**src/rtl/com_fifo_ctrl.sv**
```systemverilog
`default_nettype none
// ============================================================================
// Module   : com_fifo_ctrl
// Purpose  : Memory-mapped serial port controller with parametrised RX/TX
//            FIFOs, interrupt generation and sticky overflow flags. It sits
//            between the COM register window and the async receiver/
//            transmitter pair.
// Revision : 1.0 - initial release
// ----------------------------------------------------------------------------
// Parameters
//   RX_DEPTH_LOG2 : log2 of RX FIFO depth (1..7)
//   TX_DEPTH_LOG2 : log2 of TX FIFO depth (1..7)
// Ports
//   clk          in   system clock (25 MHz)
//   rst_n        in   asynchronous active-low reset
//   enable_i     in   access strobe, one cycle = one access
//   readEnable_i in   1 = read, 0 = write
//   mode_i       in   register select: 0 DATA, 1 STATUS, 2 CTRL, 3 reserved
//   dataSave_i   in   write data
//   dataLoad_o   out  read data (combinational)
//   int_o        out  COM interrupt (level)
//   rxdReady_i   in   receiver byte-valid pulse
//   rxdData_i    in   received byte
//   txdBusy_i    in   transmitter busy
//   txdStart_o   out  one-cycle transmitter start pulse
//   txdData_o    out  byte to transmit (registered)
// Build option
//   COM_LOOPBACK_EN : adds CTRL[2] loopback, routing TX bytes into the RX FIFO
// ============================================================================
module com_fifo_ctrl #(
  parameter int RX_DEPTH_LOG2 = 4,
  parameter int TX_DEPTH_LOG2 = 4
) (
  input  logic        clk,
  input  logic        rst_n,
  input  logic        enable_i,
  input  logic        readEnable_i,
  input  logic [1:0]  mode_i,
  input  logic [31:0] dataSave_i,
  output logic [31:0] dataLoad_o,
  output logic        int_o,
  input  logic        rxdReady_i,
  input  logic [7:0]  rxdData_i,
  input  logic        txdBusy_i,
  output logic        txdStart_o,
  output logic [7:0]  txdData_o
);

  localparam int c_RX_DEPTH = 1 << RX_DEPTH_LOG2;
  localparam int c_TX_DEPTH = 1 << TX_DEPTH_LOG2;

  localparam logic [RX_DEPTH_LOG2:0]   c_RX_FULL    = {1'b1, {RX_DEPTH_LOG2{1'b0}}};
  localparam logic [TX_DEPTH_LOG2:0]   c_TX_FULL    = {1'b1, {TX_DEPTH_LOG2{1'b0}}};
  localparam logic [RX_DEPTH_LOG2-1:0] c_RX_PTR_ONE = 1;
  localparam logic [TX_DEPTH_LOG2-1:0] c_TX_PTR_ONE = 1;
  localparam logic [RX_DEPTH_LOG2:0]   c_RX_CNT_ONE = 1;
  localparam logic [TX_DEPTH_LOG2:0]   c_TX_CNT_ONE = 1;

  localparam logic [1:0] c_MODE_DATA   = 2'd0;
  localparam logic [1:0] c_MODE_STATUS = 2'd1;
  localparam logic [1:0] c_MODE_CTRL   = 2'd2;

  typedef enum logic [1:0] {
    ST_IDLE  = 2'd0,
    ST_START = 2'd1,
    ST_WAIT  = 2'd2
  } tx_state_t;

  // --------------------------------------------------------------------------
  // Storage and state
  // --------------------------------------------------------------------------
  logic [7:0]               r_rx_mem [c_RX_DEPTH];
  logic [RX_DEPTH_LOG2-1:0] r_rx_wptr;
  logic [RX_DEPTH_LOG2-1:0] r_rx_rptr;
  logic [RX_DEPTH_LOG2:0]   r_rx_count;

  logic [7:0]               r_tx_mem [c_TX_DEPTH];
  logic [TX_DEPTH_LOG2-1:0] r_tx_wptr;
  logic [TX_DEPTH_LOG2-1:0] r_tx_rptr;
  logic [TX_DEPTH_LOG2:0]   r_tx_count;

  logic       r_rx_ovf;
  logic       r_tx_ovf;
  logic       r_rx_int_en;
  logic       r_tx_int_en;
  logic [7:0] r_rx_thresh;
  logic [7:0] r_txd_data;

  tx_state_t  r_state;
  tx_state_t  w_state_next;

  // --------------------------------------------------------------------------
  // Access decode
  // --------------------------------------------------------------------------
  logic w_rd;
  logic w_wr;
  logic w_data_rd;
  logic w_data_wr;
  logic w_status_rd;
  logic w_ctrl_wr;

  assign w_rd        = enable_i &  readEnable_i;
  assign w_wr        = enable_i & ~readEnable_i;
  assign w_data_rd   = w_rd & (mode_i == c_MODE_DATA);
  assign w_data_wr   = w_wr & (mode_i == c_MODE_DATA);
  assign w_status_rd = w_rd & (mode_i == c_MODE_STATUS);
  assign w_ctrl_wr   = w_wr & (mode_i == c_MODE_CTRL);

  // Upper write-data bits have no register behind them.
  logic w_unused_wdata;
  assign w_unused_wdata = ^dataSave_i[31:16];

  logic w_rx_empty;
  logic w_rx_full;
  logic w_tx_empty;
  logic w_tx_full;

  assign w_rx_empty = (r_rx_count == '0);
  assign w_rx_full  = (r_rx_count == c_RX_FULL);
  assign w_tx_empty = (r_tx_count == '0);
  assign w_tx_full  = (r_tx_count == c_TX_FULL);

  // --------------------------------------------------------------------------
  // Loopback option
  // --------------------------------------------------------------------------
  logic       w_loopback;
  logic       w_rx_push_req;
  logic [7:0] w_rx_push_data;
  logic       w_tx_pop;

  assign w_tx_pop = (r_state == ST_START);

`ifdef COM_LOOPBACK_EN
  logic r_loopback;

  always_ff @(posedge clk or negedge rst_n) begin
    if (!rst_n) begin
      r_loopback <= 1'b0;
    end else if (w_ctrl_wr) begin
      r_loopback <= dataSave_i[2];
    end
  end

  assign w_loopback = r_loopback;

  // In loopback the byte popped by START (already latched in r_txd_data on
  // entry) is fed back into RX; receiver pulses are discarded entirely.
  assign w_rx_push_req  = r_loopback ? w_tx_pop   : rxdReady_i;
  assign w_rx_push_data = r_loopback ? r_txd_data : rxdData_i;
`else
  assign w_loopback     = 1'b0;
  assign w_rx_push_req  = rxdReady_i;
  assign w_rx_push_data = rxdData_i;
`endif

  // --------------------------------------------------------------------------
  // RX FIFO
  // --------------------------------------------------------------------------
  logic w_rx_pop;
  logic w_rx_push;
  logic w_rx_ovf_set;

  assign w_rx_pop     = w_data_rd & ~w_rx_empty;
  // A simultaneous pop frees a slot, so a push into a full FIFO still lands.
  assign w_rx_push    = w_rx_push_req & (~w_rx_full | w_rx_pop);
  assign w_rx_ovf_set = w_rx_push_req &   w_rx_full & ~w_rx_pop;

  always_ff @(posedge clk) begin
    if (w_rx_push) begin
      r_rx_mem[r_rx_wptr] <= w_rx_push_data;
    end
  end

  always_ff @(posedge clk or negedge rst_n) begin
    if (!rst_n) begin
      r_rx_wptr  <= '0;
      r_rx_rptr  <= '0;
      r_rx_count <= '0;
    end else begin
      if (w_rx_push) begin
        r_rx_wptr <= r_rx_wptr + c_RX_PTR_ONE;
      end
      if (w_rx_pop) begin
        r_rx_rptr <= r_rx_rptr + c_RX_PTR_ONE;
      end
      case ({w_rx_push, w_rx_pop})
        2'b10:   r_rx_count <= r_rx_count + c_RX_CNT_ONE;
        2'b01:   r_rx_count <= r_rx_count - c_RX_CNT_ONE;
        default: r_rx_count <= r_rx_count;
      endcase
    end
  end

  // --------------------------------------------------------------------------
  // TX FIFO
  // --------------------------------------------------------------------------
  logic w_tx_push;
  logic w_tx_ovf_set;

  assign w_tx_push    = w_data_wr & (~w_tx_full | w_tx_pop);
  assign w_tx_ovf_set = w_data_wr &   w_tx_full & ~w_tx_pop;

  always_ff @(posedge clk) begin
    if (w_tx_push) begin
      r_tx_mem[r_tx_wptr] <= dataSave_i[7:0];
    end
  end

  always_ff @(posedge clk or negedge rst_n) begin
    if (!rst_n) begin
      r_tx_wptr  <= '0;
      r_tx_rptr  <= '0;
      r_tx_count <= '0;
    end else begin
      if (w_tx_push) begin
        r_tx_wptr <= r_tx_wptr + c_TX_PTR_ONE;
      end
      if (w_tx_pop) begin
        r_tx_rptr <= r_tx_rptr + c_TX_PTR_ONE;
      end
      case ({w_tx_push, w_tx_pop})
        2'b10:   r_tx_count <= r_tx_count + c_TX_CNT_ONE;
        2'b01:   r_tx_count <= r_tx_count - c_TX_CNT_ONE;
        default: r_tx_count <= r_tx_count;
      endcase
    end
  end

  // --------------------------------------------------------------------------
  // Sticky flags and control register
  // --------------------------------------------------------------------------
  // A STATUS read clears the flags, but an overflow in that same cycle wins
  // so that the event is never lost.
  always_ff @(posedge clk or negedge rst_n) begin
    if (!rst_n) begin
      r_rx_ovf <= 1'b0;
      r_tx_ovf <= 1'b0;
    end else begin
      if (w_status_rd) begin
        r_rx_ovf <= 1'b0;
        r_tx_ovf <= 1'b0;
      end
      if (w_rx_ovf_set) begin
        r_rx_ovf <= 1'b1;
      end
      if (w_tx_ovf_set) begin
        r_tx_ovf <= 1'b1;
      end
    end
  end

  always_ff @(posedge clk or negedge rst_n) begin
    if (!rst_n) begin
      r_rx_int_en <= 1'b1;
      r_tx_int_en <= 1'b0;
      r_rx_thresh <= 8'd1;
    end else if (w_ctrl_wr) begin
      r_rx_int_en <= dataSave_i[0];
      r_tx_int_en <= dataSave_i[1];
      r_rx_thresh <= dataSave_i[15:8];
    end
  end

  // --------------------------------------------------------------------------
  // TX sequencer
  // --------------------------------------------------------------------------
  logic w_tx_load;

  always_comb begin
    w_state_next = r_state;
    w_tx_load    = 1'b0;
    case (r_state)
      ST_IDLE: begin
        if (!w_tx_empty && (!txdBusy_i || w_loopback)) begin
          w_state_next = ST_START;
          w_tx_load    = 1'b1;
        end
      end
      ST_START: w_state_next = ST_WAIT;
      // One cycle of dead time covers the transmitter's busy-assert latency.
      ST_WAIT:  w_state_next = ST_IDLE;
      default:  w_state_next = ST_IDLE;
    endcase
  end

  always_ff @(posedge clk or negedge rst_n) begin
    if (!rst_n) begin
      r_state    <= ST_IDLE;
      r_txd_data <= 8'h00;
    end else begin
      r_state <= w_state_next;
      if (w_tx_load) begin
        r_txd_data <= r_tx_mem[r_tx_rptr];
      end
    end
  end

  assign txdStart_o = w_tx_pop & ~w_loopback;
  assign txdData_o  = r_txd_data;

  // --------------------------------------------------------------------------
  // Interrupt
  // --------------------------------------------------------------------------
  logic [7:0] w_rx_cnt8;
  logic [7:0] w_tx_cnt8;
  logic [7:0] w_rx_thr_eff;
  logic       w_rx_irq;
  logic       w_tx_irq;

  assign w_rx_cnt8    = 8'(r_rx_count);
  assign w_tx_cnt8    = 8'(r_tx_count);
  // A threshold of 0 behaves as 1; thresholds above depth can never be met.
  assign w_rx_thr_eff = (r_rx_thresh == 8'd0) ? 8'd1 : r_rx_thresh;
  assign w_rx_irq     = r_rx_int_en & (w_rx_cnt8 >= w_rx_thr_eff);
  assign w_tx_irq     = r_tx_int_en & w_tx_empty & (r_state == ST_IDLE);
  assign int_o        = w_rx_irq | w_tx_irq;

  // --------------------------------------------------------------------------
  // Read mux
  // --------------------------------------------------------------------------
  always_comb begin
    dataLoad_o = 32'h0000_0000;
    if (w_rd) begin
      case (mode_i)
        c_MODE_DATA: begin
          if (!w_rx_empty) begin
            dataLoad_o = {24'h00_0000, r_rx_mem[r_rx_rptr]};
          end
        end
        c_MODE_STATUS: begin
          dataLoad_o = {8'h00, w_tx_cnt8, w_rx_cnt8, 4'h0,
                        r_tx_ovf, r_rx_ovf, ~w_rx_empty, ~w_tx_full};
        end
        c_MODE_CTRL: begin
          dataLoad_o = {16'h0000, r_rx_thresh, 5'h00,
                        w_loopback, r_tx_int_en, r_rx_int_en};
        end
        default: dataLoad_o = 32'h0000_0000;
      endcase
    end
  end

endmodule
`default_nettype wire

```
**config.mk**
```make
export PLATFORM = asap7
export DESIGN_NAME = com_fifo_ctrl
export DESIGN_NICKNAME = d
export VERILOG_FILES = /design/src/rtl/com_fifo_ctrl.sv
export SDC_FILE = /design/constraint.sdc
export NUM_CORES = 1
export LEC_CHECK = 0
export ABC_AREA = 0
export BUFFER_PORTS_ARGS = -buffer_cell BUFx2_ASAP7_75t_R
export CAP_MARGIN = 20
export CORE_AREA = 1.2 1.2 21.1 21.3
export CORNER = BC
export DETAILED_ROUTE_END_ITERATION = 16
export DIE_AREA = 0 0 22.3 22.5
export PLACE_DENSITY = 0.78
export SYNTH_ARGS = -nofsm -noshare
export SYNTH_HDL_FRONTEND = slang
export SYNTH_SLANG_ARGS = --single-unit
```
**constraint.sdc**
```tcl
# times in ps, capacitances in fF
create_clock -name clk -period 249 [get_ports clk]
set_input_delay 49.8 -clock clk [delete_from_list [all_inputs] [get_ports clk]]
set_output_delay 49.8 -clock clk [all_outputs]
set_load 10 [all_outputs]
```
==> summary.txt, run 1 <==
Floorplan
  • Chip Height: 22.5 um
  • Die footprint: 502 um2
  • # rows: 73
  • Die width: 22.3 um
  • Boundary Pins: 90
  • Initial Util: 0.557
  • CORE AREA: 391 um2

Detailed routing
  • WL M2: 1.68 mm
  • Post-detailed-route count of antenna-violating nets: 0
  • Drt via density: 7.56
  • Via count: 15.3k
  • Wire length on M4: 493 um
  • WL M3: 2.24 mm
  • Post-DR wirelength/cell: 2.24 um
  • Router iterations before antenna repair: 4
  • DRC: 0
  • DRT iter0 DRCs: 348
  • Total routed wirelength: 4.52 mm

Logic synthesis
  • Cell taking the most area after synthesis: DFFHQNx1
  • Synth cell types: 41
  • Dominant cells by area after synthesis: DFFHQNx1 (34%), NAND2x1 (13%), OA21x2 (12%)
  • Synth warn: 1
  • Post-synthesis cell area: 217 um2
  • Share of the synthesized area in the top cell type: 0.343
  • Average cell area after synthesis: 0.129 um2
  • Register area share after synthesis: 0.427
  • Cells after Synth: 1682
  • Number of synthesized register bits: 304

Place
  • Placed cell area: 228 um2
  • Placed insts: 1905
  • DP Wirelength: 2.88 mm
  • Global placement routability congestion: 0.571
  • Post-Place Worst Slack: -13.6 ps
  • Port Buffers: 62

CTS
  • Total CTS buffers: 37
  • Longest Clk Path Bufs: 3
  • Worst-Skew Late Latency: 74 ps
  • Clk slew on worst S/H paths: 12 ps
  • Clock Sinks: 304
  • CTS tree: built
  • H-tree Lvls: 2
  • Clock root cell: BUFx4

Critical path
  • CP Max Fanout: 8
  • Reg2reg end: txdData_o[5]
  • Crit path DAT: 283 ps
  • Worst Setup End Kind: output port
  • R2R Path Start: r_tx_rptr[0]
  • CP Launch Type: register
  • Req. time, crit path: 199 ps
  • Flop2flop setup slack: -26 ps
  • Crit Path Category: reg2out
  • Worst Setup SP: r_rx_rptr[0]
  • Worst Reg-to-Reg Cells: 7

Finish
  • Final cell count without fillers: 2019
  • P&R area growth vs syn: 12.2%
  • Nets: 1897
  • Fraction of layout cells with a size suffix above 1: 0.387
  • Design Area, Final: 244 um2
  • ANT cells: 0

Timing
  • Setup-failing EPs final: 13
  • Final TNS setup: -772 ps
  • Slack of the critical path: -84.3 ps
  • Setup Skew: 5.37 ps
  • Worst-margin pin slew: 189 ps
  • Tmin final: 333 ps
  • RSZ-0062 raised after global routing: true
  • Rel. slew slack: 0.411
  • Fmax: 3000 MHz
  • Final Hold Vio Count: 0
  • Tcrit/Tclk final: 1.34
  • Max-slew violations: 0

Global routing
  • Pin count of the biggest net entering global routing: 71
  • Grt total ovfl: 0
  • GR peak layer: M2
  • Routing usage on M2: 0.245
  • Total Routing Usage GR: 0.104
  • GR Util M3: 0.216
  • Number of global-route vias before repair: 13.6k
  • M4 GRT Util: 0.0250
  • First-pass GRT wire length: 6.90 mm

Min path
  • HP Class: in2async

Job
  • Max-cap violation count: 0

Pwr
  • Power per cell area: 40000 nW/um2
  • Maximum vdd drop: 12.5 mV
  • Static leakage: 160 nW
  • Total power: 9.77 mW

Status
  • Status: finished, violations left
  • Failing checks: negative setup slack
-- area by class of cell --
type                            count  area, um2
Fill cell                        1900        147
Multi-Input combinational cell   1086        107
Sequential cell                   304       92.8
Timing Repair Buffer              204       21.1
Clock buffer                       63       9.36
Inverter                          154       6.84
Tap cell                          146       4.26
Tie cell                           59       2.58
Clock inverter                      3      0.292
-- report_power, final --
| group | internal (mW) | switching (mW) |
|---|---|---|
| Sequential | 3.10 | 0.528 |
| Combinational | 2.43 | 2.08 |
| Clock | 0.937 | 0.689 |
| Total | 6.47 | 3.30 |
-- metal layers --
| layer | share of wire | vias to the layer above |
|---|---|---|
| M1 | - | 5854 |
| M2 | 0.37 | 8404 |
| M3 | 0.50 | 904 |
| M4 | 0.11 | 100 |
| M5 | 0.022 | 0 |
| M6 | 0 | 0 |
| M7 | 0 | - |
-- critical path: stages, from the launching register on --
cell	delay, ps
DFFASRHQNx1	43
BUFx6f	21
BUFx12f	16
BUFx6f	14
NAND2x1	5
OA211x2	27
OR3x1	22
AND3x1	13
OR3x1	23
BUFx6f	18
-- metrics by stage --
| stage | hold WS, ps | util |
|---|---|---|
| 3_5_place_dp | 43.7 | 0.584 |
| 5_1_grt | 2.22 | 0.625 |
| 2_1_floorplan | 24.0 | - |
| 3_3_place_gp | 43.9 | 0.584 |
| 6_report | 4.33 | 0.625 |
| 4_1_cts | 3.55 | 0.619 |
-- synth_stat cells, drive strengths merged --
master     count
OA222          1
AOI21          2
TIELO          1
OA211        113
TIEHI          1
AND5           3
NOR3           2
MAJ            1
AO32           2
OR3           70
OR4           10
OR5            2
AND2          29
AND4          16
NOR2          36
DFFASRHQN     48
FA             3
DFFHQN       256
AO221          1
AO22           1
BUF          139
OA21         246
OAI21         13
XNOR2         19
OR2           19
OAI22          6
AND3          49
XOR2           1
INV          154
AO222          3
NAND2        337
AO21          98
-- sequential cells by signal, summed over array words and instances, names as in the netlist --
signal,flops
r_rx_rptr,4
r_rx_int_en,1
r_rx_thresh,8
txdData_o,8
r_rx_mem,128
r_tx_ovf,1
r_tx_wptr,4
r_tx_mem,128
r_state,2
r_tx_rptr,4
r_tx_int_en,1
r_rx_count,5
r_tx_count,5
r_rx_wptr,4
r_rx_ovf,1
-- timing repair --
item | CTS | global route
pin swaps | 4 | 13
hold buffers | 19 | 0
endpoints found under the hold margin | 38 | 0
setup buffers | 10 | 13
setup endpoints to repair | 10 | 79
gates resized for setup | 46 | 17
gates cloned | 2 | 8
-- cell families after synthesis --
family,share of synthesized area
and+or+nand+nor,0.236
other,0.000402
AOI/OAI and AO/OA,0.233
DFF,0.427
adders and majority gates,0.00342
xor gates and xnor gates,0.0147
buffers and inverters,0.0850
-- worst max-delay path by stage --
| stage | slack [ps] | to | cells past startpoint |
|---|---|---|---|
| CTS | -82 | dataLoad_o[1] | 9 |
| finish | -84 | dataLoad_o[2] | 9 |
| global route | -93 | dataLoad_o[3] | 8 |
| floorplan | -1 | r_rx_count[2] | 10 |
| detailed placement | -14 | dataLoad_o[4] | 8 |
| global placement | -13 | dataLoad_o[0] | 7 |
-- placed cells by master, fill, tap and decap left out, types with 50 or more instances in the layout --
master,count
AO21x1,98
BUFx2,84
BUFx3,69
BUFx6f,50
DFFHQNx1,256
INVx1,149
NAND2x1,332
OA211x2,113
OA21x2,246
OR3x1,67
Power figures use the tool's default switching activity.
==> run 2: changes to the inputs <==
--- a/config.mk
+++ b/config.mk
@@ -8,11 +8,11 @@
 export ABC_AREA = 0
 export BUFFER_PORTS_ARGS = -buffer_cell BUFx2_ASAP7_75t_R
 export CAP_MARGIN = 20
-export CORE_AREA = 1.2 1.2 21.1 21.3
+export CORE_AREA = 1.2 1.2 20.2 20.4
 export CORNER = BC
 export DETAILED_ROUTE_END_ITERATION = 16
-export DIE_AREA = 0 0 22.3 22.5
-export PLACE_DENSITY = 0.78
+export DIE_AREA = 0 0 21.4 21.6
+export PLACE_DENSITY = 0.81
 export SYNTH_ARGS = -nofsm -noshare
 export SYNTH_HDL_FRONTEND = slang
 export SYNTH_SLANG_ARGS = --single-unit
==> constraint.sdc (replaced) <==
# times in ps, capacitances in fF
create_clock -name clk -period 343 [get_ports clk]
set_input_delay 68.6 -clock clk [delete_from_list [all_inputs] [get_ports clk]]
set_output_delay 68.6 -clock clk [all_outputs]
set_load 10 [all_outputs]
==> run 2 against run 1 <==
Against the previous run: the run still ends with negative setup slack unresolved; critical path depth stayed put; critical endpoint is now dataLoad_o[7]; largest power group unchanged; register-to-register slack better by 95 ps; hold slack better by 6.1 ps; global-route usage is 0.97 points higher; largest cell class unchanged; sequential power is 27% lower.
==> summary.txt, run 2 (synthesized netlist as in run 1, its figures left out) <==
Detailed routing
  • Via count: 15.0k
  • Post-DR wirelength/cell: 2.30 um
  • Drt via density: 7.79
  • Total routed wirelength: 4.44 mm
  • Router iterations before antenna repair: 4
  • DRC: 0
  • DRT iter0 DRCs: 413
  • Post-detailed-route count of antenna-violating nets: 0

Pwr
  • Maximum vdd drop: 7.97 mV
  • Static leakage: 149 nW
  • Power per cell area: 29700 nW/um2

Timing
  • Slack of the critical path: -8.80 ps
  • Final TNS setup: -57.7 ps
  • Max-slew violations: 0
  • RSZ-0062 raised after global routing: true
  • Tcrit/Tclk final: 1.03
  • Worst hold slack: 10.4 ps
  • Rel. slew slack: 0.467
  • Worst-margin pin slew: 171 ps
  • Setup-failing EPs final: 8
  • Final Hold Vio Count: 0
  • Tmin final: 352 ps
  • Fmax: 2840 MHz
  • Setup Skew: 7.37 ps

CTS
  • Clk slew on worst S/H paths: 13 ps
  • CTS tree: built
  • Worst-Skew Late Latency: 74 ps
  • Longest Clk Path Bufs: 3
  • Total CTS buffers: 37
  • Hold_buf cts: 0
  • Clock root cell: BUFx4
  • Clock Sinks: 304
  • H-tree Lvls: 2

Min path
  • HP Class: in2reg
  • Hold_sp: dataSave_i[11]
  • Worst hold stages: 2
  • Worst Hold Endpoint: r_rx_thresh[3]

Floorplan
  • CORE AREA: 358 um2
  • Die width: 21.4 um
  • # rows: 70
  • Initial Util: 0.607
  • Die footprint: 462 um2
  • Boundary Pins: 90
  • Chip Height: 21.6 um

Critical path
  • CP Launch Type: register
  • Reg2reg end: r_tx_mem[12][0]
  • R2R Path Start: r_tx_count[3]
  • CP max stage delay: 46 ps
  • CP Max Fanout: 8
  • Crit path DAT: 283 ps
  • Req. time, crit path: 274 ps
  • Crit path cell chain: BUFx6f > BUFx12f > BUFx12f > NAND2x1 > OA211x2 > AO21x1 > OA211x2 > OA21x2 > BUFx6f
  • CP max-delay cell: DFFASRHQNx1
  • Worst Reg-to-Reg Cells: 6
  • Flop2flop setup slack: 69 ps
  • Worst Setup End Kind: output port
  • Crit Path Category: reg2out

Finish
  • Design Area, Final: 235 um2
  • Nets: 1820
  • Fraction of layout cells with a size suffix above 1: 0.354
  • P&R area growth vs syn: 7.98%
  • Filler cell count: 1823
  • Largest regs: r_rx_mem x128, r_tx_mem x128
  • Leading cell type in the layout, fill and taps excluded: NAND2x1
  • Most frequent cells in the layout: NAND2x1 (334), DFFHQNx1 (256), OA21x2 (246)
  • ANT cells: 0

Status
  • Status: finished, violations left
  • Failing checks: negative setup slack

Global routing
  • Number of global-route vias before repair: 13.5k
  • Total Routing Usage GR: 0.114
  • First-pass GRT wire length: 6.89 mm
  • Grt total ovfl: 0
  • Pin count of the biggest net entering global routing: 97

Place
  • Port Buffers: 62
  • Placed cell area: 220 um2
  • DP Wirelength: 2.74 mm
  • Global placement routability congestion: 0.579
  • Post-Place Worst Slack: 29.6 ps

Job
  • Max-cap violation count: 0
-- run 2: cell type report --
type / instances / area, um2 / share of cell area
repair inverters: 1 / 0.0875 / 0.000373
well taps: 140 / 4.08 / 0.0174
inverters: 154 / 6.87 / 0.0292
repair buffers: 129 / 13.0 / 0.0554
clock inverters: 2 / 0.175 / 0.000745
tie cells: 59 / 2.58 / 0.0110
multi-input cells: 1083 / 106 / 0.452
clock buffers: 58 / 8.94 / 0.0381
flip-flops and latches: 304 / 92.8 / 0.395
-- run 2: routing by layer --
metal	wire length, um	part of all wire	up-vias	global-route usage
M3	2150	0.48	1035	0.230
M6	0	0	0	0
M1	-	-	5690	-
M5	119	0.027	0	0.0250
M4	541	0.12	107	0.0246
M2	1630	0.37	8199	0.274
M7	0	0	-	0
-- run 2: what timing repair did --
item | 4_1_cts | 5_1_grt
gates cloned | 9 | 1
pin swaps | 6 | 4
resized for setup | 65 | 7
endpoints found under the setup margin | 8 | 9
setup buffers | 18 | 3
-- run 2: power by group --
| part | switching (mW) | internal [mW] |
|---|---|---|
| clock network | 0.482 | 0.656 |
| registers | 0.400 | 2.25 |
| logic | 1.49 | 1.70 |
| total | 2.38 | 4.61 |
-- run 2: critical path: cells and delay by family (launching register included) --
family / cells / cell delay [ps]
buffers and inverters: 4 / 63
AOI/OAI and AO/OA: 4 / 84
DFF: 1 / 46
and+or+nand+nor: 1 / 5
-- run 2: how the worst max path moves through the flow --
stage | start | endpoint
after floorplan | r_rx_count[1] | dataLoad_o[3]
final | r_rx_rptr[1] | dataLoad_o[7]
after detailed placement | mode_i[0] | r_tx_count[3]
after global placement | mode_i[0] | r_tx_count[3]
after CTS | r_rx_rptr[0] | dataLoad_o[0]
after global routing | r_rx_rptr[0] | dataLoad_o[6]
-- run 2: metrics by stage --
stage	utilization	power [mW]	instances
floorplan	-	5.31	1739
global placement	0.615	5.58	1839
detailed placement	0.615	5.61	1839
CTS	0.654	6.93	1926
global route	0.656	7.16	1930
finish	0.656	6.98	1930
==> run 3: changes to the inputs <==
--- a/config.mk
+++ b/config.mk
@@ -8,10 +8,10 @@
 export ABC_AREA = 0
 export BUFFER_PORTS_ARGS = -buffer_cell BUFx2_ASAP7_75t_R
 export CAP_MARGIN = 20
-export CORE_AREA = 1.2 1.2 20.2 20.4
+export CORE_AREA = 1.2 1.2 28.1 14.9
 export CORNER = BC
 export DETAILED_ROUTE_END_ITERATION = 16
-export DIE_AREA = 0 0 21.4 21.6
+export DIE_AREA = 0 0 29.3 16.1
 export PLACE_DENSITY = 0.81
 export SYNTH_ARGS = -nofsm -noshare
 export SYNTH_HDL_FRONTEND = slang
==> run 3 against run 2 <==
Against the previous run: the flow still finishes with violations (negative setup slack); clock-buffer cell count decreased by 37; register-to-register slack got worse by 2 ps; clock power decreased by 22%; combinational power decreased by 2%; core utilization decreased by 2.2 points; maximum frequency increased by 1.1%; critical endpoint is now dataLoad_o[3]; design area decreased by 2.3%.
==> summary.txt, run 3 (synthesized netlist as in run 1, its figures left out) <==
Detailed routing
  • Post-detailed-route count of antenna-violating nets: 0
  • Drt via density: 8.04
  • Via count: 15.1k
  • DRC: 0
  • DRT iter0 DRCs: 369
  • Post-DR wirelength/cell: 2.46 um
  • Total routed wirelength: 4.60 mm
  • Router iterations before antenna repair: 4

CTS
  • CTS tree: built
  • Hold_buf cts: 0
  • Longest Clk Path Bufs: 3
  • Clock Sinks: 304
  • Worst-Skew Late Latency: 67 ps
  • Clock root cell: BUFx8
  • Total CTS buffers: 15
  • H-tree Lvls: 1
  • Clk slew on worst S/H paths: 18 ps

Timing
  • Final Hold Vio Count: 0
  • RSZ-0062 raised after global routing: true
  • Rel. slew slack: 0.457
  • Slack of the critical path: -4.92 ps
  • Worst-margin pin slew: 174 ps
  • Setup-failing EPs final: 5
  • Tmin final: 348 ps
  • Worst hold slack: 16.2 ps
  • Tcrit/Tclk final: 1.01
  • Max-slew violations: 0
  • Fmax: 2870 MHz
  • Setup Skew: 7.61 ps

Place
  • Placed cell area: 221 um2
  • Global placement routability congestion: 0.629
  • Post-Place Worst Slack: 24.7 ps
  • DP Wirelength: 3.17 mm
  • Port Buffers: 62

Floorplan
  • Boundary Pins: 90
  • Die width: 29.3 um
  • Initial Util: 0.600
  • Chip Height: 16.1 um
  • CORE AREA: 362 um2
  • Die footprint: 472 um2
  • # rows: 50

Finish
  • Leading cell type in the layout, fill and taps excluded: NAND2x1
  • Design Area, Final: 230 um2
  • Most frequent cells in the layout: NAND2x1 (334), DFFHQNx1 (256), OA21x2 (246)
  • ANT cells: 0
  • Multi-input gate area: 106 um2
  • P&R area growth vs syn: 5.54%
  • Fraction of layout cells with a size suffix above 1: 0.338
  • Nets: 1789
  • Largest regs: r_rx_mem x128, r_tx_mem x128
  • Reg area: 92.8 um2
  • Filler cell count: 1806

Critical path
  • Crit-path leading delay family: compound AO/OA/AOI/OAI gates
  • Req. time, crit path: 274 ps
  • Crit Path Category: reg2out
  • Worst Setup End Kind: output port
  • CP max stage delay: 43 ps
  • CP Max Fanout: 14
  • Crit path cell chain: BUFx6f > BUFx12f > NAND2x2 > OA211x2 > OR3x1 > OA211x2 > OR3x1 > BUFx6f
  • Crit path DAT: 279 ps
  • CP Launch Type: register
  • CP max-delay cell: DFFASRHQNx1
  • Critical path buffers and inverters: 3

Pwr
  • Power per cell area: 29100 nW/um2
  • P_sw: 2.35 mW
  • Total power: 6.68 mW
  • Combinational power share: 0.469
  • Sw Ratio: 0.353
  • Part of the power in registers: 0.397
  • Static leakage: 145 nW
  • Maximum vdd drop: 11.7 mV
  • P_int: 4.32 mW
  • Clk pwr share: 0.134

Global routing
  • GR Util M3: 0.180
  • Routing usage on M2: 0.323
  • Total Routing Usage GR: 0.113
  • Grt total ovfl: 0
  • M4 GRT Util: 0.0423
  • Pin count of the biggest net entering global routing: 49
  • First-pass GRT wire length: 6.95 mm
  • Number of global-route vias before repair: 12.8k
  • GR peak layer: M2

Job
  • Max-cap violation count: 0

Status
  • Failing checks: negative setup slack
  • Status: finished, violations left

Min path
  • HP Class: in2reg
==> run 3: power by group through the flow <==
stage	sequential, mW	combinational, mW	clock, mW
global route	2.68	3.24	0.932
CTS	2.65	3.08	0.898
detailed placement	2.71	2.94	0
global placement	2.71	2.92	0
floorplan	2.63	2.68	0
finish	2.65	3.13	0.893
==> run 3: repair_timing <==
| item | 4_1_cts | 5_1_grt |
|---|---|---|
| gates resized for setup | 42 | 18 |
| pin swaps | 2 | 10 |
| setup endpoints to repair | 8 | 9 |
| gates cloned | 2 | 1 |
| setup buffers | 12 | 1 |
==> run 3: final timing paths <==
path / start / endpoint / slack [ps] / cells past startpoint
setup reg to reg: r_rx_count[0] / r_rx_mem[1][0] / 67 / 6
min in group asynchronous: rst_n / r_tx_count[0] / 34 / 1
setup / recovery: r_rx_rptr[0] / dataLoad_o[3] / -5 / 8
max in group asynchronous: rst_n / r_rx_int_en / 240 / 1
hold reg to reg: r_tx_mem[14][5] / r_tx_mem[14][5] / 44 / 2
hold / removal: dataSave_i[13] / r_rx_thresh[5] / 16 / 2
==> run 3: final cells by class <==
type | instances | area share
inverters | 154 | 0.0297
flip-flops and latches | 304 | 0.404
multi-input cells | 1083 | 0.463
repair buffers | 121 | 0.0511
well taps | 126 | 0.0160
clock buffers | 21 | 0.0230
tie cells | 59 | 0.0112
clock inverters | 4 | 0.00152
==> run 3: layer usage <==
layer | wire length (um) | part of all wire
M3 | 1790 | 0.39
M7 | 0 | 0
M6 | 0 | 0
M2 | 1960 | 0.43
M4 | 756 | 0.16
M5 | 94 | 0.020
==> run 3: worst register-to-register path: stages, from the launching register on <==
cell	delay, ps
DFFASRHQNx1	45
BUFx3	22
AND4x1	32
OA211x2	39
NOR3x2	42
NAND2x1	59
OA21x2	29
==> run 3: per-stage QoR <==
step / std cells / setup TNS [ps] / utilization
finish: 1872 / -16.4 / 0.634
CTS: 1871 / -13.7 / 0.632
detailed placement: 1832 / 0 / 0.609
floorplan: 1739 / 0 / -
global placement: 1832 / 0 / 0.609
global route: 1872 / -63.1 / 0.634
